This run uses the IHP SG13G2 PDK with a modified .lib file. The gates' delay, capacitance and power values were changed, so the results differ from those of the original IHP SG13G2. The other PDK files (.lef, .gds, wire RC) are unchanged.

==> src/rtl/tile_scanout.sv <==
// 640x480 raster scan engine: walks the tile ROM with wrapping per-frame scroll and
// emits registered RGB with aligned syncs. Define TILE_SCANOUT_GRID_EN for a tile-edge grid overlay.
module tile_scanout #(
    parameter int ADDRESS     = 13,
    parameter int COLOR_BITS  = 24,
    parameter int TILE_W_LOG2 = 7,
    parameter int TILE_H_LOG2 = 6,
    parameter int H_ACTIVE    = 640,
    parameter int H_FP        = 16,
    parameter int H_SYNC      = 96,
    parameter int H_BP        = 48,
    parameter int V_ACTIVE    = 480,
    parameter int V_FP        = 10,
    parameter int V_SYNC      = 2,
    parameter int V_BP        = 33,
    parameter bit SYNC_POL    = 1'b0
`ifdef TILE_SCANOUT_GRID_EN
    ,
    parameter logic [23:0] GRID_COLOR = 24'hFFFFFF
`endif
) (
    input  logic                   clk,
    input  logic                   rst,
    input  logic [TILE_W_LOG2-1:0] scroll_x,
    input  logic [TILE_H_LOG2-1:0] scroll_y,
    output logic [ADDRESS-1:0]     tile_addr,
    input  logic [COLOR_BITS-1:0]  tile_dout,
    output logic [COLOR_BITS-1:0]  rgb,
    output logic                   hsync,
    output logic                   vsync,
    output logic                   de,
    output logic                   frame_start
);

    localparam int H_TOTAL = H_ACTIVE + H_FP + H_SYNC + H_BP;
    localparam int V_TOTAL = V_ACTIVE + V_FP + V_SYNC + V_BP;
    localparam int HW      = $clog2(H_TOTAL);
    localparam int VW      = $clog2(V_TOTAL);

    localparam logic [HW-1:0] H_LAST   = HW'(H_TOTAL - 1);
    localparam logic [HW-1:0] H_ACT    = HW'(H_ACTIVE);
    localparam logic [HW-1:0] HS_START = HW'(H_ACTIVE + H_FP);
    localparam logic [HW-1:0] HS_END   = HW'(H_ACTIVE + H_FP + H_SYNC);
    localparam logic [VW-1:0] V_LAST   = VW'(V_TOTAL - 1);
    localparam logic [VW-1:0] V_ACT    = VW'(V_ACTIVE);
    localparam logic [VW-1:0] VS_START = VW'(V_ACTIVE + V_FP);
    localparam logic [VW-1:0] VS_END   = VW'(V_ACTIVE + V_FP + V_SYNC);

    generate
        if (ADDRESS != TILE_W_LOG2 + TILE_H_LOG2) begin : g_addr_chk
            $error("tile_scanout: ADDRESS must equal TILE_W_LOG2 + TILE_H_LOG2");
        end
    endgenerate

    logic [HW-1:0]          hcnt;
    logic [VW-1:0]          vcnt;
    logic [TILE_W_LOG2-1:0] sx;
    logic [TILE_H_LOG2-1:0] sy;

    logic                   vld_p0, hs_p0, vs_p0, fs_p0;
    logic [TILE_W_LOG2-1:0] tx_p0;
    logic [TILE_H_LOG2-1:0] ty_p0;
    logic                   vld_p1, hs_p1, vs_p1, fs_p1;

    // Stage 0: raster counters; scroll is captured only at the last pixel of a frame
    always_ff @(posedge clk or posedge rst) begin
        if (rst) begin
            hcnt <= '0;
            vcnt <= '0;
            sx   <= '0;
            sy   <= '0;
        end else if (hcnt == H_LAST) begin
            hcnt <= '0;
            if (vcnt == V_LAST) begin
                vcnt <= '0;
                sx   <= scroll_x;
                sy   <= scroll_y;
            end else begin
                vcnt <= vcnt + VW'(1);
            end
        end else begin
            hcnt <= hcnt + HW'(1);
        end
    end

    assign vld_p0 = (hcnt < H_ACT) && (vcnt < V_ACT);
    assign hs_p0  = (hcnt >= HS_START && hcnt < HS_END) ? SYNC_POL : ~SYNC_POL;
    assign vs_p0  = (vcnt >= VS_START && vcnt < VS_END) ? SYNC_POL : ~SYNC_POL;
    assign fs_p0  = (hcnt == '0) && (vcnt == '0);
    // Carry out is dropped on purpose so the tile wraps seamlessly
    assign tx_p0  = hcnt[TILE_W_LOG2-1:0] + sx;
    assign ty_p0  = vcnt[TILE_H_LOG2-1:0] + sy;

`ifdef TILE_SCANOUT_GRID_EN
    localparam logic [COLOR_BITS-1:0] GRID_C = COLOR_BITS'(GRID_COLOR);
    logic grid_p0, grid_p1;
    assign grid_p0 = vld_p0 && ((hcnt[TILE_W_LOG2-1:0] == '0) || (vcnt[TILE_H_LOG2-1:0] == '0));
`endif

    // Stage 1: ROM address and control registered together
    always_ff @(posedge clk or posedge rst) begin
        if (rst) begin
            tile_addr <= '0;
            vld_p1    <= 1'b0;
            hs_p1     <= ~SYNC_POL;
            vs_p1     <= ~SYNC_POL;
            fs_p1     <= 1'b0;
`ifdef TILE_SCANOUT_GRID_EN
            grid_p1   <= 1'b0;
`endif
        end else begin
            tile_addr <= {ty_p0, tx_p0};
            vld_p1    <= vld_p0;
            hs_p1     <= hs_p0;
            vs_p1     <= vs_p0;
            fs_p1     <= fs_p0;
`ifdef TILE_SCANOUT_GRID_EN
            grid_p1   <= grid_p0;
`endif
        end
    end

    // Stage 2: capture ROM data, blank outside the active area
    always_ff @(posedge clk or posedge rst) begin
        if (rst) begin
            rgb         <= '0;
            de          <= 1'b0;
            hsync       <= ~SYNC_POL;
            vsync       <= ~SYNC_POL;
            frame_start <= 1'b0;
        end else begin
`ifdef TILE_SCANOUT_GRID_EN
            if (!vld_p1)
                rgb <= '0;
            else if (grid_p1)
                rgb <= GRID_C;
            else
                rgb <= tile_dout;
`else
            rgb         <= vld_p1 ? tile_dout : '0;
`endif
            de          <= vld_p1;
            hsync       <= hs_p1;
            vsync       <= vs_p1;
            frame_start <= fs_p1;
        end
    end

endmodule

==> config.mk <==
export PLATFORM = ihp-sg13g2
export DESIGN_NAME = tile_scanout
export DESIGN_NICKNAME = d
export VERILOG_FILES = /design/src/rtl/tile_scanout.sv
export SDC_FILE = /design/constraint.sdc
export NUM_CORES = 1
export LEC_CHECK = 0
export ABC_AREA = 1
export BUFFER_PORTS_ARGS = -buffer_cell sg13g2_buf_2
export CAP_MARGIN = 20
export CORE_ASPECT_RATIO = 0.8
export CORE_MARGIN = 20
export CORE_UTILIZATION = 40
export CTS_CLUSTER_DIAMETER = 40
export CTS_CLUSTER_SIZE = 8
export DETAILED_ROUTE_END_ITERATION = 10
export GPL_TIMING_DRIVEN = 0
export LIB_FILES = /design/modified/sg13g2_stdcell_typ_1p20V_25C.lib
export MAX_ROUTING_LAYER = Metal4
export PLACE_DENSITY = 0.6
export SYNTH_ARGS = -nofsm -noshare
export SYNTH_HDL_FRONTEND = slang
export SYNTH_SLANG_ARGS = --single-unit
==> constraint.sdc <==
create_clock -name clk -period 5.6 [get_ports clk]
set_input_delay 0.84 -clock clk [delete_from_list [all_inputs] [get_ports clk]]
set_output_delay 0.84 -clock clk [all_outputs]
set_load 0.02 [all_outputs]
==> ihp-sg13g2_excerpts/config.mk <==
# Some lines of ihp-sg13g2/config.mk
# A value set with ?= is a default, which the design's own settings replace.
export DONT_USE_CELLS += \
sg13g2_lgcp_1 \
sg13g2_sighold \
sg13g2_slgcp_1 \
sg13g2_dfrbp_2
export IO_PLACER_V ?= Metal2
export IO_PLACER_H ?= Metal3
export MIN_ROUTING_LAYER    ?= Metal2
export MAX_ROUTING_LAYER    ?= Metal5
==> ihp-sg13g2_excerpts/tech.lef <==
# Some lines of ihp-sg13g2/lef/sg13g2_tech.lef
LAYER Metal1
  TYPE ROUTING ;
  DIRECTION HORIZONTAL ;
  PITCH 0.42 ;
  WIDTH 0.16 ;
END Metal1
LAYER Metal2
  TYPE ROUTING ;
  DIRECTION VERTICAL ;
  PITCH 0.48 ;
  WIDTH 0.20 ;
END Metal2
LAYER Metal3
  TYPE ROUTING ;
  DIRECTION HORIZONTAL ;
  PITCH 0.42 ;
  WIDTH 0.20 ;
END Metal3
LAYER Metal4
  TYPE ROUTING ;
  DIRECTION VERTICAL ;
  PITCH 0.48 ;
  WIDTH 0.20 ;
END Metal4
LAYER Metal5
  TYPE ROUTING ;
  DIRECTION HORIZONTAL ;
  PITCH 0.42 ;
  WIDTH 0.20 ;
END Metal5
# Some lines of ihp-sg13g2/lef/sg13g2_stdcell.lef
SITE CoreSite
  CLASS CORE ;
  SIZE 0.48 BY 3.78 ;
END CoreSite
==> ihp-sg13g2_excerpts/setRC.tcl <==
# Some lines of ihp-sg13g2/setRC.tcl
# Resistance in kohm and capacitance in pF, per um of wire. Final timing uses extracted values instead.
set_layer_rc -layer Metal2 -resistance 2.53519E-03 -capacitance 1.69121E-04
set_layer_rc -layer Metal3 -resistance 1.54329E-03 -capacitance 1.82832E-04
set_layer_rc -layer Metal4 -resistance 6.31424E-04 -capacitance 1.66454E-04
set_layer_rc -layer Metal5 -resistance 6.84051E-04 -capacitance 8.57431E-05
set_wire_rc -signal -resistance 2.07259E-03 -capacitance 1.73072E-04
set_wire_rc -clock -resistance 2.48603E-03 -capacitance 1.44812E-04
==> ihp-sg13g2_excerpts/modified/cells.lib <==
/* modified .lib: these are not the original PDK's values */
/* An excerpt, not the whole library; the values are the modified ones that the flow read. It holds,
   for a selection of cell families, the type with the most instances after synthesis of run 1. It
   also covers part of the worst setup path after synthesis of run 1. Delay tables are given for
   some arcs of that path, cut to the rows and columns near its slews and loads. Of an arc's
   conditions, only those that set its delay on the path are kept. Further tables are examples, with
   their first few index points only. Other cells, attributes and tables are omitted. */
/* /design/modified/sg13g2_stdcell_typ_1p20V_25C.lib (modified) */
library (sg13g2_stdcell_typ_1p20V_25C) {
  delay_model : table_lookup;
  capacitive_load_unit (1,pf);
  leakage_power_unit : "1pW";
  time_unit : "1ns";
  voltage_unit : "1V";
  input_threshold_pct_fall : 50;
  input_threshold_pct_rise : 50;
  nom_voltage : 1.2;
  output_threshold_pct_fall : 50;
  output_threshold_pct_rise : 50;
  slew_lower_threshold_pct_fall : 20;
  slew_lower_threshold_pct_rise : 20;
  slew_upper_threshold_pct_fall : 80;
  slew_upper_threshold_pct_rise : 80;
  power_lut_template (POWER_7x7ds1) {
    variable_1 : input_transition_time;
    variable_2 : total_output_net_capacitance;
  }
  lu_table_template (TIMING_DELAY_7x7ds1) {
    variable_1 : input_net_transition;
    variable_2 : total_output_net_capacitance;
  }
  power_lut_template (passive_POWER_7x1ds1) {
    variable_1 : input_transition_time;
  }
  cell (sg13g2_a21o_1) {
    area : 12.7008;
    cell_leakage_power : 250.108;
    pin (X) {
      direction : "output";
      function : "((A1*A2)+B1)";
      timing () {
        related_pin : "A1";
        timing_sense : positive_unate;
        timing_type : combinational;
        cell_rise (TIMING_DELAY_7x7ds1) {
          index_1 ("0.0186, 0.0966, 0.174");
          index_2 ("0.001, 0.0234");
          values ( \
            "0.10823, 0.202956", \
            "0.156302, 0.251195", \
            "0.19037, 0.286768" \
          );
        }
      }
    }
    pin (A1) {
      direction : "input";
      capacitance : 0.00285346;
      rise_capacitance : 0.00284548;
      fall_capacitance : 0.00286145;
    }
    pin (A2) {
      direction : "input";
      capacitance : 0.00294771;
      rise_capacitance : 0.00299396;
      fall_capacitance : 0.00290144;
    }
    pin (B1) {
      direction : "input";
      capacitance : 0.00276321;
      rise_capacitance : 0.00283076;
      fall_capacitance : 0.00269568;
    }
  }
  cell (sg13g2_buf_1) {
    area : 7.2576;
    cell_leakage_power : 280.205;
    pin (X) {
      direction : "output";
      function : "A";
    }
    pin (A) {
      direction : "input";
      capacitance : 0.00201442;
      rise_capacitance : 0.00204053;
      fall_capacitance : 0.0019883;
    }
  }
  cell (sg13g2_buf_4) {
    area : 14.5152;
    pin (X) {
      direction : "output";
      function : "A";
      timing () {
        related_pin : "A";
        timing_sense : positive_unate;
        timing_type : combinational;
        cell_fall (TIMING_DELAY_7x7ds1) {
          index_1 ("0.0186, 0.0966, 0.174");
          index_2 ("0.001, 0.0936, 0.156");
          values ( \
            "0.0749335, 0.151975, 0.194471", \
            "0.119814, 0.198066, 0.24075", \
            "0.14943, 0.230185, 0.272831" \
          );
        }
      }
    }
    pin (A) {
      direction : "input";
      capacitance : 0.00329491;
      rise_capacitance : 0.00343469;
      fall_capacitance : 0.00315515;
    }
  }
  cell (sg13g2_dfrbpq_1) {
    area : 48.9888;
    cell_leakage_power : 653.46;
    pin (Q) {
      direction : "output";
      function : "IQ";
      timing () {
        related_pin : "CLK";
        timing_sense : non_unate;
        timing_type : rising_edge;
        cell_rise (TIMING_DELAY_7x7ds1) {
          index_1 ("0.0186, 0.0966");
          index_2 ("0.001, 0.0234");
          values ( \
            "0.309498, 0.438681", \
            "0.383888, 0.51421" \
          );
        }
      }
    }
    pin (CLK) {
      direction : "input";
      capacitance : 0.00238192;
      rise_capacitance : 0.00255364;
      fall_capacitance : 0.00218159;
      internal_power () {
        rise_power (passive_POWER_7x1ds1) {
          index_1 ("0.0186, 0.0966");
          values ( \
            "0.00718042, 0.00692933" \
          );
        }
      }
    }
    pin (D) {
      direction : "input";
      capacitance : 0.00122087;
      rise_capacitance : 0.0012122;
      fall_capacitance : 0.00122956;
    }
    pin (RESET_B) {
      direction : "input";
      capacitance : 0.00437453;
      rise_capacitance : 0.00438307;
      fall_capacitance : 0.00436741;
    }
    ff (IQ,IQN) {
      clear : "RESET_B'";
      clocked_on : "CLK";
      next_state : "D";
    }
  }
  cell (sg13g2_inv_1) {
    area : 5.4432;
    cell_leakage_power : 130.417;
    pin (Y) {
      direction : "output";
      function : "!(A)";
      internal_power () {
        related_pin : "A";
        rise_power (POWER_7x7ds1) {
          index_1 ("0.0186, 0.0966, 0.174");
          index_2 ("0.001, 0.0234");
          values ( \
            "0.0012147, 0.00156202", \
            "0.00121434, 0.00136868", \
            "0.00136112, 0.00132412" \
          );
        }
      }
    }
    pin (A) {
      direction : "input";
      capacitance : 0.00326889;
      rise_capacitance : 0.00332789;
      fall_capacitance : 0.00320991;
    }
  }
  cell (sg13g2_inv_2) {
    area : 7.2576;
    pin (Y) {
      direction : "output";
      function : "!(A)";
      timing () {
        related_pin : "A";
        timing_sense : negative_unate;
        timing_type : combinational;
        cell_rise (TIMING_DELAY_7x7ds1) {
          index_1 ("0.0186, 0.0966");
          index_2 ("0.001, 0.0468");
          values ( \
            "0.0207429, 0.0977904", \
            "0.0390497, 0.146991" \
          );
        }
      }
    }
    pin (A) {
      direction : "input";
      capacitance : 0.00646936;
      rise_capacitance : 0.0065851;
      fall_capacitance : 0.00635362;
    }
  }
  cell (sg13g2_mux2_1) {
    area : 18.144;
    cell_leakage_power : 578.897;
    pin (X) {
      direction : "output";
      function : "(!S*A0)+(S*A1)";
      timing () {
        related_pin : "S";
        timing_sense : negative_unate;
        timing_type : combinational;
        when : "(A0 * !A1)";
        cell_fall (TIMING_DELAY_7x7ds1) {
          index_1 ("0.0186, 0.0966, 0.174");
          index_2 ("0.001, 0.0234, 0.039");
          values ( \
            "0.149696, 0.221059, 0.260076", \
            "0.185751, 0.257037, 0.296186", \
            "0.208727, 0.279885, 0.319195" \
          );
        }
      }
    }
    pin (A0) {
      direction : "input";
      capacitance : 0.00225225;
      rise_capacitance : 0.00228664;
      fall_capacitance : 0.00221784;
    }
    pin (A1) {
      direction : "input";
      capacitance : 0.00233653;
      rise_capacitance : 0.00237079;
      fall_capacitance : 0.00230228;
    }
    pin (S) {
      direction : "input";
      capacitance : 0.00409075;
      rise_capacitance : 0.00412824;
      fall_capacitance : 0.00405326;
    }
  }
  cell (sg13g2_nand2_1) {
    area : 7.2576;
    cell_leakage_power : 115.369;
    pin (Y) {
      direction : "output";
      function : "!(A*B)";
      internal_power () {
        related_pin : "B";
        rise_power (POWER_7x7ds1) {
          index_1 ("0.0186, 0.0966, 0.174");
          index_2 ("0.001, 0.0234");
          values ( \
            "0.00138107, 0.00148553", \
            "0.00127306, 0.00138915", \
            "0.00135543, 0.00134549" \
          );
        }
      }
    }
    pin (A) {
      direction : "input";
      capacitance : 0.00300137;
      rise_capacitance : 0.00304475;
      fall_capacitance : 0.00295799;
    }
    pin (B) {
      direction : "input";
      capacitance : 0.00309724;
      rise_capacitance : 0.00321987;
      fall_capacitance : 0.00297461;
    }
  }
  cell (sg13g2_nand3_1) {
    area : 9.072;
    pin (Y) {
      direction : "output";
      function : "!(A*B*C)";
      timing () {
        related_pin : "A";
        timing_sense : negative_unate;
        timing_type : combinational;
        cell_fall (TIMING_DELAY_7x7ds1) {
          index_1 ("0.0186, 0.0966, 0.174");
          index_2 ("0.001, 0.0234");
          values ( \
            "0.0448082, 0.183848", \
            "0.070809, 0.221423", \
            "0.0873459, 0.257376" \
          );
        }
      }
    }
    pin (A) {
      direction : "input";
      capacitance : 0.00299496;
      rise_capacitance : 0.00303237;
      fall_capacitance : 0.00295755;
    }
    pin (B) {
      direction : "input";
      capacitance : 0.00312987;
      rise_capacitance : 0.00323951;
      fall_capacitance : 0.00302023;
    }
    pin (C) {
      direction : "input";
      capacitance : 0.00309834;
      rise_capacitance : 0.00322426;
      fall_capacitance : 0.00297241;
    }
  }
  cell (sg13g2_nor2_2) {
    area : 10.8864;
    pin (Y) {
      direction : "output";
      function : "!(A+B)";
      timing () {
        related_pin : "B";
        timing_sense : negative_unate;
        timing_type : combinational;
        cell_rise (TIMING_DELAY_7x7ds1) {
          index_1 ("0.0186, 0.0966, 0.174");
          index_2 ("0.001, 0.0234, 0.039");
          values ( \
            "0.0431747, 0.138051, 0.201515", \
            "0.071703, 0.185206, 0.250096", \
            "0.0863829, 0.224642, 0.295271" \
          );
        }
      }
    }
    pin (A) {
      direction : "input";
      capacitance : 0.00649972;
      rise_capacitance : 0.00644851;
      fall_capacitance : 0.00655092;
    }
    pin (B) {
      direction : "input";
      capacitance : 0.00627684;
      rise_capacitance : 0.00644125;
      fall_capacitance : 0.00611241;
    }
  }
  cell (sg13g2_nor3_1) {
    area : 9.072;
    cell_leakage_power : 152.135;
    pin (Y) {
      direction : "output";
      function : "!(A+B+C)";
    }
    pin (A) {
      direction : "input";
      capacitance : 0.0033723;
      rise_capacitance : 0.00332655;
      fall_capacitance : 0.00341804;
    }
    pin (B) {
      direction : "input";
      capacitance : 0.00338493;
      rise_capacitance : 0.00337417;
      fall_capacitance : 0.00339571;
    }
    pin (C) {
      direction : "input";
      capacitance : 0.00324661;
      rise_capacitance : 0.00333332;
      fall_capacitance : 0.0031599;
    }
  }
  cell (sg13g2_o21ai_1) {
    area : 9.072;
    cell_leakage_power : 210.222;
    pin (Y) {
      direction : "output";
      function : "!((A1+A2)*B1)";
      timing () {
        related_pin : "A1";
        timing_sense : negative_unate;
        timing_type : combinational;
        cell_rise (TIMING_DELAY_7x7ds1) {
          index_1 ("0.0186, 0.0966");
          index_2 ("0.001, 0.0234");
          values ( \
            "0.0929097, 0.310842", \
            "0.132534, 0.355884" \
          );
        }
      }
    }
    pin (A1) {
      direction : "input";
      capacitance : 0.00306811;
      rise_capacitance : 0.0031524;
      fall_capacitance : 0.00298382;
    }
    pin (A2) {
      direction : "input";
      capacitance : 0.00303995;
      rise_capacitance : 0.00321006;
      fall_capacitance : 0.00286983;
    }
    pin (B1) {
      direction : "input";
      capacitance : 0.00292076;
      rise_capacitance : 0.00300265;
      fall_capacitance : 0.00283887;
    }
  }
  cell (sg13g2_xnor2_1) {
    area : 14.5152;
    cell_leakage_power : 463.545;
    pin (Y) {
      direction : "output";
      function : "!(A^B)";
      timing () {
        related_pin : "A";
        timing_sense : non_unate;
        timing_type : combinational;
        cell_rise (TIMING_DELAY_7x7ds1) {
          index_1 ("0.0186, 0.0966, 0.174");
          index_2 ("0.001, 0.0234");
          values ( \
            "0.0620116, 0.212513", \
            "0.0934091, 0.249185", \
            "0.112914, 0.280858" \
          );
        }
      }
    }
    pin (A) {
      direction : "input";
      capacitance : 0.00511583;
      rise_capacitance : 0.00514603;
      fall_capacitance : 0.00508563;
    }
    pin (B) {
      direction : "input";
      capacitance : 0.00463036;
      rise_capacitance : 0.00464975;
      fall_capacitance : 0.00461098;
    }
  }
}
Results with the modified .lib:
Word level (Yosys, flattened, before mapping)
Index checks and enable logic that the tools add are counted.
Widths: inputs -> output; s select.

storage, ports and cells
  register bits = 78
  word-level logic and storage cells = 38
  input port bits = 39

operators by class
  eq/ne operators = 2
  magnitude comparators = 6
  reductions and logical operators = 7
  $add $sub $neg = 4
  mux-type cells = 5

operators by type and width
  cell                   number
  $mux 24                1
  $add 10x1->10 const B  2
  $eq 10x10->1 const B   2
  $logic_not 10->1       2
  $lt 10x10->1 const B   2
  $lt 10x9->1 const B    2
  $mux 10                2
  $ge 10x10->1 const B   1
  $ge 10x9->1 const B    1
  $add 7x7->7            1
  $add 6x6->6            1
  $logic_and 1x1->1      4
  $mux 1                 2
  $reduce_and 2->1       1

Logic depth before layout (Yosys ltp)
Gate-level depths: netlist of run 1.

  depth after elaboration = 3
  gate-level depth with buffers = 15

Least setup slack after synthesis of run 1
No wires, ideal clock.

  kind = reg2reg
  start = register hcnt[0]
  end = register sx[0]
  path buffers = 2
  data arrival time = 1.581 ns
  period minus slack after synthesis = 1.824 ns
  library setup time = 0.243 ns
  setup slack = 3.776 ns
  cell stages (with the launch flop) = 12
  required time = 5.357 ns
  cell sequence = dfrbpq_1 nand2_2 inv_2 nand2_2 nor2_2 nand2_2 inv_2 nand3_1 buf_4 nor2_2 buf_8 mux2_1

between the ends
  longest elaborated chain between the ends = 2

ends and longest elaborated chain
  what                        line  source
  start: declaration          55    logic [HW-1:0] hcnt;
  start signal: assignment    82    hcnt <= hcnt + HW'(1);
  $eq 10x10->1                72    end else if (hcnt == H_LAST) begin
  $reduce_and 2->1 (no line)  n/a
  end signal: assignment      76    sx <= scroll_x;
  end: declaration            57    logic [TILE_W_LOG2-1:0] sx;

Every way passes these cells.
A chain may end at the register's enable or synchronous reset.

Worst setup path in the final report of run 1
  start = register hcnt[1]
  end = register sy[2]

between the ends
  longest elaborated chain between the ends = 2

ends and longest elaborated chain
  what                        line  source
  $eq 10x10->1                72
  $reduce_and 2->1 (no line)  n/a
  end signal: assignment      77    sy <= scroll_y;
  end: declaration            58    logic [TILE_H_LOG2-1:0] sy;

Every way passes these cells.

Cells and area after synthesis of run 1, for the excerpt's cell types
cells by type
  cell             number  total area (µm²)
  dfrbpq_1         78      3821.1
  nand2_1          76      551.6
  inv_1            66      359.3
  nand3_1          16      145.2
  xnor2_1          15      217.7
  mux2_1           11      199.6
  nor3_1           8       72.6
  o21ai_1          7       63.5
  buf_1            4       29.0
  a21o_1           3       38.1
  nor2_2           2       21.8
  inv_2            2       14.5
  buf_4            1       14.5
  other types (9)  38      459.0
  total            327     6007.5

Slew, load and delay along the worst setup path after synthesis of run 1
No wires, ideal clock.

launch
  kind = reg2reg
  launch clock arrival = 0.0000 ns

arcs
  cell      timing arc  edges         slew at the input (ns)  load (pF)  arc delay (ns)  output arrival (ns)
  dfrbpq_1  CLK to Q    rise to rise  0.0000                  0.0206     0.4044          0.4044
  nand2_2   A to Y      rise to fall  0.1828                  0.0110     0.0954          0.4998
  inv_2     A to Y      fall to rise  0.0724                  0.0093     0.0512          0.5510
  nand2_2   A to Y      rise to fall  0.0418                  0.0139     0.0653          0.6163
  nor2_2    B to Y      fall to rise  0.0741                  0.0106     0.1096          0.7259
  nand2_2   A to Y      rise to fall  0.0970                  0.0094     0.0725          0.7984
  inv_2     A to Y      fall to rise  0.0600                  0.0123     0.0536          0.8519
  nand3_1   A to Y      rise to fall  0.0459                  0.0032     0.0677          0.9196
  buf_4     A to X      fall to fall  0.0582                  0.0301     0.1221          1.0417
  nor2_2    B to Y      fall to rise  0.0464                  0.0349     0.2019          1.2436
  buf_8     A to X      rise to rise  0.2236                  0.0365     0.1733          1.4169
  mux2_1    S to X      rise to fall  0.0486                  0.0012     0.1643          1.5812

at the end point
  data arrival time = 1.5812 ns
  required time = 5.3568 ns
  setup slack = 3.7757 ns

Results with the modified .lib:
==> impl_metrics.yaml, run 1 <==
run_status:
  status: "finished, violations left"
  violations: "max-fanout violations"
worst_setup_path:
  worstSetupPathType: "flop to flop"
  arrival_ns: 2.74
  reg2regPathDepth: 14
  ff2ff_setup_slack_ns: 2.94
  cp-start-kind: "flop"
  crit_top_cell: "nand2_2"
  slowest_delay_ns: 0.47
  crit_slowest_cell: "dfrbpq_1"
  r2r_end: "sy[2]"
  required_ns: 5.68
  cp-end-kind: "flop"
  crit_chain: "nand2_2 -> inv_2 -> nand2_2 -> nor2_2 -> nand2_2 -> inv_2 -> nand3_1 -> buf_4 -> buf_1 -> nor2_2 -> buf_8 -> buf_1 -> nand2_1 -> o21ai_1"
  regToRegStartpoint: "hcnt[1]"
  crit_fanout: 8
clock_tree:
  cts_tree: "built"
  cts_buffers: 17
  cts.sinks: 78
  clkTransAtPathRegs_ns: 0.04
  clk_latency_ns: 0.39
  cts_resized: 0
  root_buffer: "buf_4"
  cts_max_path_buffers: 2
  cts_htree_levels: 4
  cts_hold_buf: 0
  cts_setup_buffers: 0
global_routing:
  grt_max_degree: 17
  busiest_layer: "Metal2"
  antenna_found_initial: 0
  grt_usage_pct: 7.34
  grt_overflow: 0
  metal2_usage_pct: 12.5
  grt_pass1_wl_microns: 15400
  gr-usage-metal4_pct: 0
  metal3_usage_pct: 9.00
  grt_pass1_vias: 2452
sta:
  skew_ns: 0.00382
  setup_viol: 0
  tightestPinTransition_ns: 0.486
  setup_tns_ns: 0
  max_slew_margin_pct: 80.6
  drv_slew: 0
  hold_viol_final: 0
  worst_slack_ns: 2.94
  rsz0062_at_grt: "no"
  max_freq_mhz: 376
  post-route-min-period_ns: 2.66
  drv_fanout: 1
  fin_crit_sh_pct: 47.5
yosys:
  synth_area_sq_mm: 0.00601
  ys.flop_type: "dfrbpq_1"
  synth.most_common_cell: "dfrbpq_1"
  ys_warn_count: 1
  ys_ff_latch: 78
  synth_nets: 366
  synth_top_area_cell: "dfrbpq_1"
  avgSynthCellArea_sq_um: 18.4
  synth_cells: 327
  ys_types: 22
  ys_top_cells_by_area: "dfrbpq_1, nand2_1, inv_1, xnor2_1, xor2_1"
  synth.top_cells.by_count: "dfrbpq_1, nand2_1, inv_1"
  seq_area_frac_synth_pct: 63.6
  netlist.area_leader.share_pct: 63.6
cells_and_area:
  drive_gt1_share_pct: 24.2
  nFillCells: 824
  syn2layout_area_growth_pct: 20.8
  regArea_sq_mm: 0.00382
  multi_input_area_sq_mm: 0.00175
  fin_nets: 481
  diodes: 0
route:
  wl_metal4_microns: 114
  routed_wl_microns: 10100
  wl_metal3_microns: 4840
  drt_iter0_drc: 98
  drc_errors: 0
  wl_per_cell_microns: 22.7
  firstDrtPassIters: 4
  via_per_inst: 5.18
  final_antenna_net_count: 0
  vias: 2291
  metal2Wirelength_microns: 5090
die:
  rows: 28
  die_w_microns: 177
  core_sq_mm: 0.0145
  die-area_sq_mm: 0.0265
  initial_utilization_pct: 41.5
  die_y_microns: 150
  io_pins: 80
  n_tap_cell: 0
pwr:
  clockPowerShare_pct: 35.8
  pwr-share-comb_pct: 3.6
  p_int_uw: 656
  p_leak_nw: 773
  powerDensity_mw_per_mm2: 110
  switching_share_pct: 17.8
  fin_total_pwr_uw: 799
  p_sw_uw: 142
  p_seq_share_pct: 60.6
  ir_worst_vdd_mv: 1.63
placement:
  globalplace.congestion: 0.641
  hpwl_microns: 8010
  port_buffers: 79
  dp_slack_ns: 2.93
worst_hold_path:
  hp-class: "flop to flop"
  hold_path.startpoint: "hs_p1"
  hold_path_depth: 0
  worstHoldEndpoint: "hsync"
run:
  cap_violations: 0
[power groups by stage]
stage	Sequential, mW	Combinational, mW	Clock [mW]
global placement	0.492	0.0273	0
finish	0.484	0.0288	0.286
global route	0.484	0.0320	0.314
floorplan	0.496	0.00733	0
detailed placement	0.490	0.0295	0
CTS	0.484	0.0296	0.295
[state kept, by name, indices dropped and copies added, names as in the netlist, 6 cells and up]
register   count
sx             7
rgb           24
hcnt          10
tile_addr     13
vcnt          10
sy             6
[metrics by stage]
step	std cells	cell area (sq um)	hold slack [ns]	utilization, %
6_report	442	7260	0.395	50.1
2_1_floorplan	327	6010	0.371	-
3_3_place_gp	406	6720	0.373	46.4
3_5_place_dp	423	6850	0.377	47.3
5_1_grt	442	7260	0.402	50.1
4_1_cts	442	7260	0.398	50.1
[cell type report]
type	count	share of cell area [%]
Timing Repair Buffer	96	11.6
Buffer	6	0.925
Clock buffer	19	5.65
Sequential cell	78	52.7
Multi-Input combinational cell	175	24.0
Inverter	68	5.15
[logic make-up after synthesis]
logic type	synth area share, %
compound gates	1.99
xor+xnor	7.25
buf+inv	7.34
flops	63.6
mux	3.32
simple gates	16.5
[critical path, delay by kind of cell, from the launching register on]
kind	cells	cell delay, ns
simple gates	7	0.93
buf+inv	6	0.88
compound gates	1	0.08
flops	1	0.47
[per-layer routing]
layer,up-vias,part of all wire [%]
Metal1,1296,-
Metal2,970,51
Metal3,25,48
Metal4,0,1.1
Metal5,-,0
[placed cells by master (no fill, tap or decap), types with 4 or more instances in the layout]
cell	n
nor3_1	8
buf_1	21
nand2_1	76
nand3_1	16
buf_2	81
xnor2_1	15
nor2_1	4
inv_1	66
dfrbpq_1	78
mux2_1	11
buf_8	17
xor2_1	15
o21ai_1	7
nand4_1	5
nor4_1	4
[worst max-delay path by stage]
stage | from | endpoint | slack (ns) | depth (start not counted)
floorplan | rst | de | 2.75 | 1
global placement | rst | tile_addr[6] | 2.02 | 2
detailed placement | hcnt[1] | sy[2] | 2.93 | 14
CTS | hcnt[1] | sy[2] | 2.89 | 14
global route | hcnt[1] | sx[1] | 2.66 | 14
finish | hcnt[1] | sy[2] | 2.94 | 14
(Power assumes the default switching activity.)
==> run 2: changes to the inputs <==
--- a/config.mk
+++ b/config.mk
@@ -5,7 +5,7 @@
 export SDC_FILE = /design/constraint.sdc
 export NUM_CORES = 1
 export LEC_CHECK = 0
-export ABC_AREA = 1
+export ABC_AREA = 0
 export BUFFER_PORTS_ARGS = -buffer_cell sg13g2_buf_2
 export CAP_MARGIN = 20
 export CORE_ASPECT_RATIO = 0.8
==> constraint.sdc (replaced) <==
create_clock -name clk -period 2.78 [get_ports clk]
set_input_delay 0.417 -clock clk [delete_from_list [all_inputs] [get_ports clk]]
set_output_delay 0.417 -clock clk [all_outputs]
set_load 0.02 [all_outputs]
Results with the modified .lib:
==> run 2 against run 1 <==
The run still ends with max-fanout violations unresolved; critical path type unchanged; final area increased by 1.8%; synthesized cell count shrank 10%; largest cell class unchanged; worst setup slack worse by 2.7 ns; clock-buffer cell count unchanged; power up 110%; clock power grew 100%; non-clock buffer count up 18; largest power group unchanged; maximum frequency up 5.8%.
==> impl_metrics.yaml, run 2 <==
placement:
  port_buffers: 79
  hpwl_microns: 8030
  globalplace.congestion: 0.616
  dp_slack_ns: 0.251
sta:
  post-route-min-period_ns: 2.51
  rsz0062_at_grt: "no"
  worst_slack_ns: 0.267
  drv_fanout: 1
  skew_ns: 0.00619
  fin_crit_sh_pct: 90.4
  hold_slack_ns: 0.271
  hold_viol_final: 0
  setup_viol: 0
  max_slew_margin_pct: 85.5
  max_freq_mhz: 398
  drv_slew: 0
  tightestPinTransition_ns: 0.363
route:
  vias: 2306
  firstDrtPassIters: 4
  wl_metal3_microns: 5550
  routed_wl_microns: 10400
  metal2Wirelength_microns: 4810
  wl_per_cell_microns: 25.2
  wl_metal4_microns: 69
  final_antenna_net_count: 0
  via_per_inst: 5.57
  drt_iter0_drc: 78
  drc_errors: 0
global_routing:
  grt_usage_pct: 7.50
  antenna_found_initial: 0
  grt_pass1_vias: 2448
  grt_pass1_wl_microns: 15900
  grt_max_degree: 17
  grt_overflow: 0
worst_setup_path:
  arrival_ns: 2.66
  crit_chain: "and4_1 -> nand3_1 -> nor2_2 -> nand2_2 -> buf_2 -> buf_1 -> mux2_1"
  crit_fanout: 8
  slowest_delay_ns: 0.50
  required_ns: 2.93
  worstSetupPathType: "flop to flop"
  cp-end-kind: "flop"
  cp-start-kind: "flop"
  crit_slowest_cell: "dfrbpq_1"
pwr:
  ir_worst_vdd_mv: 2.01
  p_sw_uw: 318
  p_leak_nw: 783
  pwr-share-comb_pct: 5.3
  powerDensity_mw_per_mm2: 226
  p_int_mw: 1.35
  clockPowerShare_pct: 34.9
  p_seq_share_pct: 59.7
  switching_share_pct: 19.1
die:
  core_sq_mm: 0.0146
  io_pins: 80
  n_tap_cell: 0
  die-area_sq_mm: 0.0268
  rows: 28
  initial_utilization_pct: 41.8
  die_w_microns: 178
  die_y_microns: 150
yosys:
  seq_area_frac_synth_pct: 62.7
  synth_top_area_cell: "dfrbpq_1"
  ys_warn_count: 1
  synth.top_cells.by_count: "dfrbpq_1, and2_1, xnor2_1"
  synth.most_common_cell: "dfrbpq_1"
  synth_nets: 332
  ys_types: 28
  avgSynthCellArea_sq_um: 20.8
  synthMuxAreaShare_pct: 4.17
  ys_top_cells_by_area: "dfrbpq_1, xnor2_1, and2_1, mux2_1, xor2_1"
  synth_xor_area_share_pct: 8.57
  ys.flop_type: "dfrbpq_1"
  synth_comb_area_leader: "simple AND/OR/NAND/NOR gates"
  synth_area_sq_mm: 0.00609
  synth_compound_area_share_pct: 3.93
  synth_cells: 293
  netlist.area_leader.share_pct: 62.7
  synthSimpleGateAreaFrac_pct: 16.5
  ys_ff_latch: 78
worst_hold_path:
  hp-class: "primary input to flop"
clock_tree:
  cts_max_path_buffers: 2
  cts_tree: "built"
  cts_setup_buffers: 0
  clk_latency_ns: 0.38
  cts_buffers: 17
  cts_hold_buf: 0
  cts_htree_levels: 4
  cts_resized: 0
  clkTransAtPathRegs_ns: 0.04
  root_buffer: "buf_4"
  cts.sinks: 78
cells_and_area:
  largest_reg_flops: 24
  drive_gt1_share_pct: 26.3
  top_regs: "rgb (24), tile_addr (13)"
  syn2layout_area_growth_pct: 21.2
  regMostFlops: "rgb"
  diodes: 0
  final_common_cell: "buf_2"
  final_util_pct: 50.7
  fin_nets: 453
  layout_common_cells: "buf_2, dfrbpq_1, buf_1"
run_status:
  violations: "max-fanout violations"
  status: "finished, violations left"
run:
  cap_violations: 0
[run 2: changes by cell type after synthesis, moves of 6 or more]
cell     change
inv_1       -55
nand2_1     -59
nor3_1       +8
nor2_1      +10
xnor2_1     +10
buf_1        +6
o21ai_1      +7
and2_1      +30
a21oi_1      +6
[run 2: power groups by stage]
stage	clock network [mW]	registers, mW	logic (mW)
after floorplan	0	1.02	0.0304
after global placement	0	1.01	0.0856
after detailed placement	0	1.01	0.0911
after CTS	0.601	0.997	0.0918
after global routing	0.645	0.998	0.0987
final	0.583	0.996	0.0891
[run 2: worst max-delay path, delay by kind of cell, from the launching register on]
family | cells | cell delay, ns
DFF | 1 | 0.50
muxes | 1 | 0.19
buffers and inverters | 2 | 0.38
and+or+nand+nor | 4 | 1.19
[run 2: cells by family (layout without fill, tap and decap cells)]
group,after synthesis,in the layout
and+or+nand+nor,111,111
DFF,78,78
xor gates and xnor gates,36,36
buffers and inverters,29,150
AOI/OAI and AO/OA,25,25
muxes,14,14
[run 2: cell type report]
cell class	count	area, sq um
repair buffers	102	884
plain buffers	18	194
clock buffers	19	410
fillers	817	7190
flip-flops and latches	78	3820
inverters	11	59.9
multi-input cells	186	2020
[run 2: path summary, 6_finish.rpt]
kind / from / depth (start not counted) / slack (ns) / end
max: hcnt[3] / 7 / 0.27 / sx[0]
min reg2reg: fs_p1 / 0 / 0.39 / frame_start
min in group asynchronous: rst / 3 / 0.61 / vcnt[3]
max reg2reg: hcnt[3] / 7 / 0.27 / sx[0]
max in group asynchronous: rst / 5 / 1.49 / hcnt[1]
min: tile_dout[6] / 2 / 0.27 / rgb[6]
[run 2: per-layer routing]
metal / part of all wire [%] / GRT usage, % / vias to the layer above
Metal2: 46 / 11.5 / 1015
Metal3: 53 / 10.1 / 16
Metal5: 0 / - / -
Metal1: - / - / 1275
Metal4: 0.66 / 0 / 0
[run 2: per-stage QoR]
stage / std cells / total power, mW / area (sq um) / setup TNS, ns
2_1_floorplan: 293 / 1.05 / 6090 / 0
3_3_place_gp: 372 / 1.10 / 6810 / -28.94
3_5_place_dp: 395 / 1.10 / 6980 / 0
4_1_cts: 414 / 1.69 / 7390 / 0
5_1_grt: 414 / 1.74 / 7390 / 0
6_report: 414 / 1.67 / 7390 / 0
==> run 3: changes to the inputs <==
--- a/config.mk
+++ b/config.mk
@@ -5,7 +5,7 @@
 export SDC_FILE = /design/constraint.sdc
 export NUM_CORES = 1
 export LEC_CHECK = 0
-export ABC_AREA = 0
+export ABC_AREA = 1
 export BUFFER_PORTS_ARGS = -buffer_cell sg13g2_buf_2
 export CAP_MARGIN = 20
 export CORE_ASPECT_RATIO = 0.8
Results with the modified .lib:
==> run 3 against run 2 <==
Utilization down 0.45 points; critical path type unchanged; global-route usage down 0.16 points; combinational power down 35%; critical endpoint is now sy[2]; clock power down 1%; clock skew down 0.0024 ns; the run still ends with max-fanout violations unresolved.
==> impl_metrics.yaml, run 3 (synthesis gave the netlist of run 1 again) <==
worst_setup_path:
  regToRegStartpoint: "hcnt[1]"
  reg2regPathDepth: 14
  crit_fanout: 8
  cp-end-kind: "flop"
  ff2ff_setup_slack_ns: 0.38
  crit_start: "hcnt[1]"
  required_ns: 2.86
  worstSetupPathType: "flop to flop"
  arrival_ns: 2.48
  cp-start-kind: "flop"
run_status:
  status: "finished, violations left"
  violations: "max-fanout violations"
global_routing:
  antenna_found_initial: 0
  grt_usage_pct: 7.34
  grt_pass1_vias: 2452
  grt_pass1_wl_microns: 15400
  grt_max_degree: 17
  grt_overflow: 0
cells_and_area:
  multi_input_area_sq_mm: 0.00175
  layout_common_cells: "buf_2, dfrbpq_1, nand2_1"
  largest_reg_flops: 24
  nFillCells: 821
  top_regs: "rgb (24), tile_addr (13)"
  regMostFlops: "rgb"
  final_util_pct: 50.2
  final_common_cell: "buf_2"
  syn2layout_area_growth_pct: 21.1
  diodes: 0
  fin_nets: 483
  regArea_sq_mm: 0.00382
  drive_gt1_share_pct: 24.1
sta:
  post-route-min-period_ns: 2.40
  hold_viol_final: 0
  rsz0062_at_grt: "no"
  skew_ns: 0.00381
  drv_fanout: 1
  max_freq_mhz: 417
  fin_crit_sh_pct: 86.3
  drv_slew: 0
  max_slew_margin_pct: 80.9
  tightestPinTransition_ns: 0.479
  hold_slack_ns: 0.217
  setup_viol: 0
clock_tree:
  cts_htree_levels: 4
  cts_tree: "built"
  root_buffer: "buf_4"
  cts_buffers: 17
  clk_latency_ns: 0.39
  cts_hold_buf: 0
  clkTransAtPathRegs_ns: 0.04
  cts_max_path_buffers: 2
  cts.sinks: 78
  cts_setup_buffers: 0
  cts_resized: 0
die:
  die_y_microns: 150
  rows: 28
  initial_utilization_pct: 41.5
  io_pins: 80
  core_sq_mm: 0.0145
  die_w_microns: 177
  n_tap_cell: 0
  die-area_sq_mm: 0.0265
route:
  wl_metal4_microns: 63
  vias: 2297
  wl_metal3_microns: 4810
  final_antenna_net_count: 0
  wl_per_cell_microns: 22.6
  firstDrtPassIters: 4
  via_per_inst: 5.17
  routed_wl_microns: 10000
  metal2Wirelength_microns: 5170
  drc_errors: 0
  drt_iter0_drc: 87
run:
  cap_violations: 0
pwr:
  ir_worst_vdd_mv: 3.28
  p_leak_nw: 773
  powerDensity_mw_per_mm2: 221
  fin_total_pwr_mw: 1.61
placement:
  globalplace.congestion: 0.641
  port_buffers: 79
  hpwl_microns: 8010
worst_hold_path:
  hold_path_depth: 3
  hp-class: "primary input to flop"
  hold_path.startpoint: "tile_dout[22]"
[run 3: cell types whose count changed in the layout (fill, tap and decap cells not counted), moves of 8 or more]
| cell | before | now |
|---|---|---|
| xnor2_1 | 25 | 15 |
| nor3_1 | 16 | 8 |
| buf_1 | 33 | 23 |
| inv_1 | 11 | 66 |
| nand2_1 | 17 | 76 |
| and2_1 | 30 | 0 |
| nor2_1 | 14 | 4 |
[run 3: where the power goes]
part           internal, mW  total [mW]  switching (mW)
logic                0.0209      0.0580          0.0370
clock network         0.327       0.575           0.247
registers             0.973       0.975         0.00235
[run 3: final cells by class]
type | count | area share, %
sequential | 78 | 52.5
buffer | 6 | 0.923
clock buffer | 19 | 5.64
inverter | 68 | 5.14
timing repair buffer | 98 | 11.8
multi-input combinational | 175 | 24.0
[run 3: critical path, cell delays in order (launching register included)]
cell,delay [ns]
dfrbpq_1,0.47
nand2_2,0.11
inv_2,0.06
nand2_2,0.07
nor2_2,0.12
nand2_2,0.08
inv_2,0.07
nand3_1,0.08
buf_4,0.11
buf_1,0.18
nor2_2,0.18
buf_8,0.14
buf_1,0.25
nand2_1,0.10
o21ai_1,0.08
[run 3: routing by layer]
layer   share of wire [%]  GRT usage [%]  vias to the layer above
Metal2                 51           12.5                      980
Metal3                 48           9.00                       16
Metal4               0.63              0                        0
Metal1                  -              -                     1301
Metal5                  0              -                        -
[run 3: through the flow]
stage                     setup TNS (ns)  worst slack (ns)  area (sq um)  instances
after floorplan                        0             0.357          6010        327
after global placement            -27.96            -0.373          6720        406
after detailed placement               0             0.105          6850        423
after CTS                              0            0.0687          7260        442
after global routing                   0             0.163          7270        444
final                                  0             0.381          7270        444
[run 3: worst paths after layout]
check | to
worst min-delay path | rgb[22]
min in group asynchronous | tile_addr[10]
worst max-delay path | sy[2]
worst max register to register | sy[2]
max in group asynchronous | hcnt[7]
worst min register to register | hsync
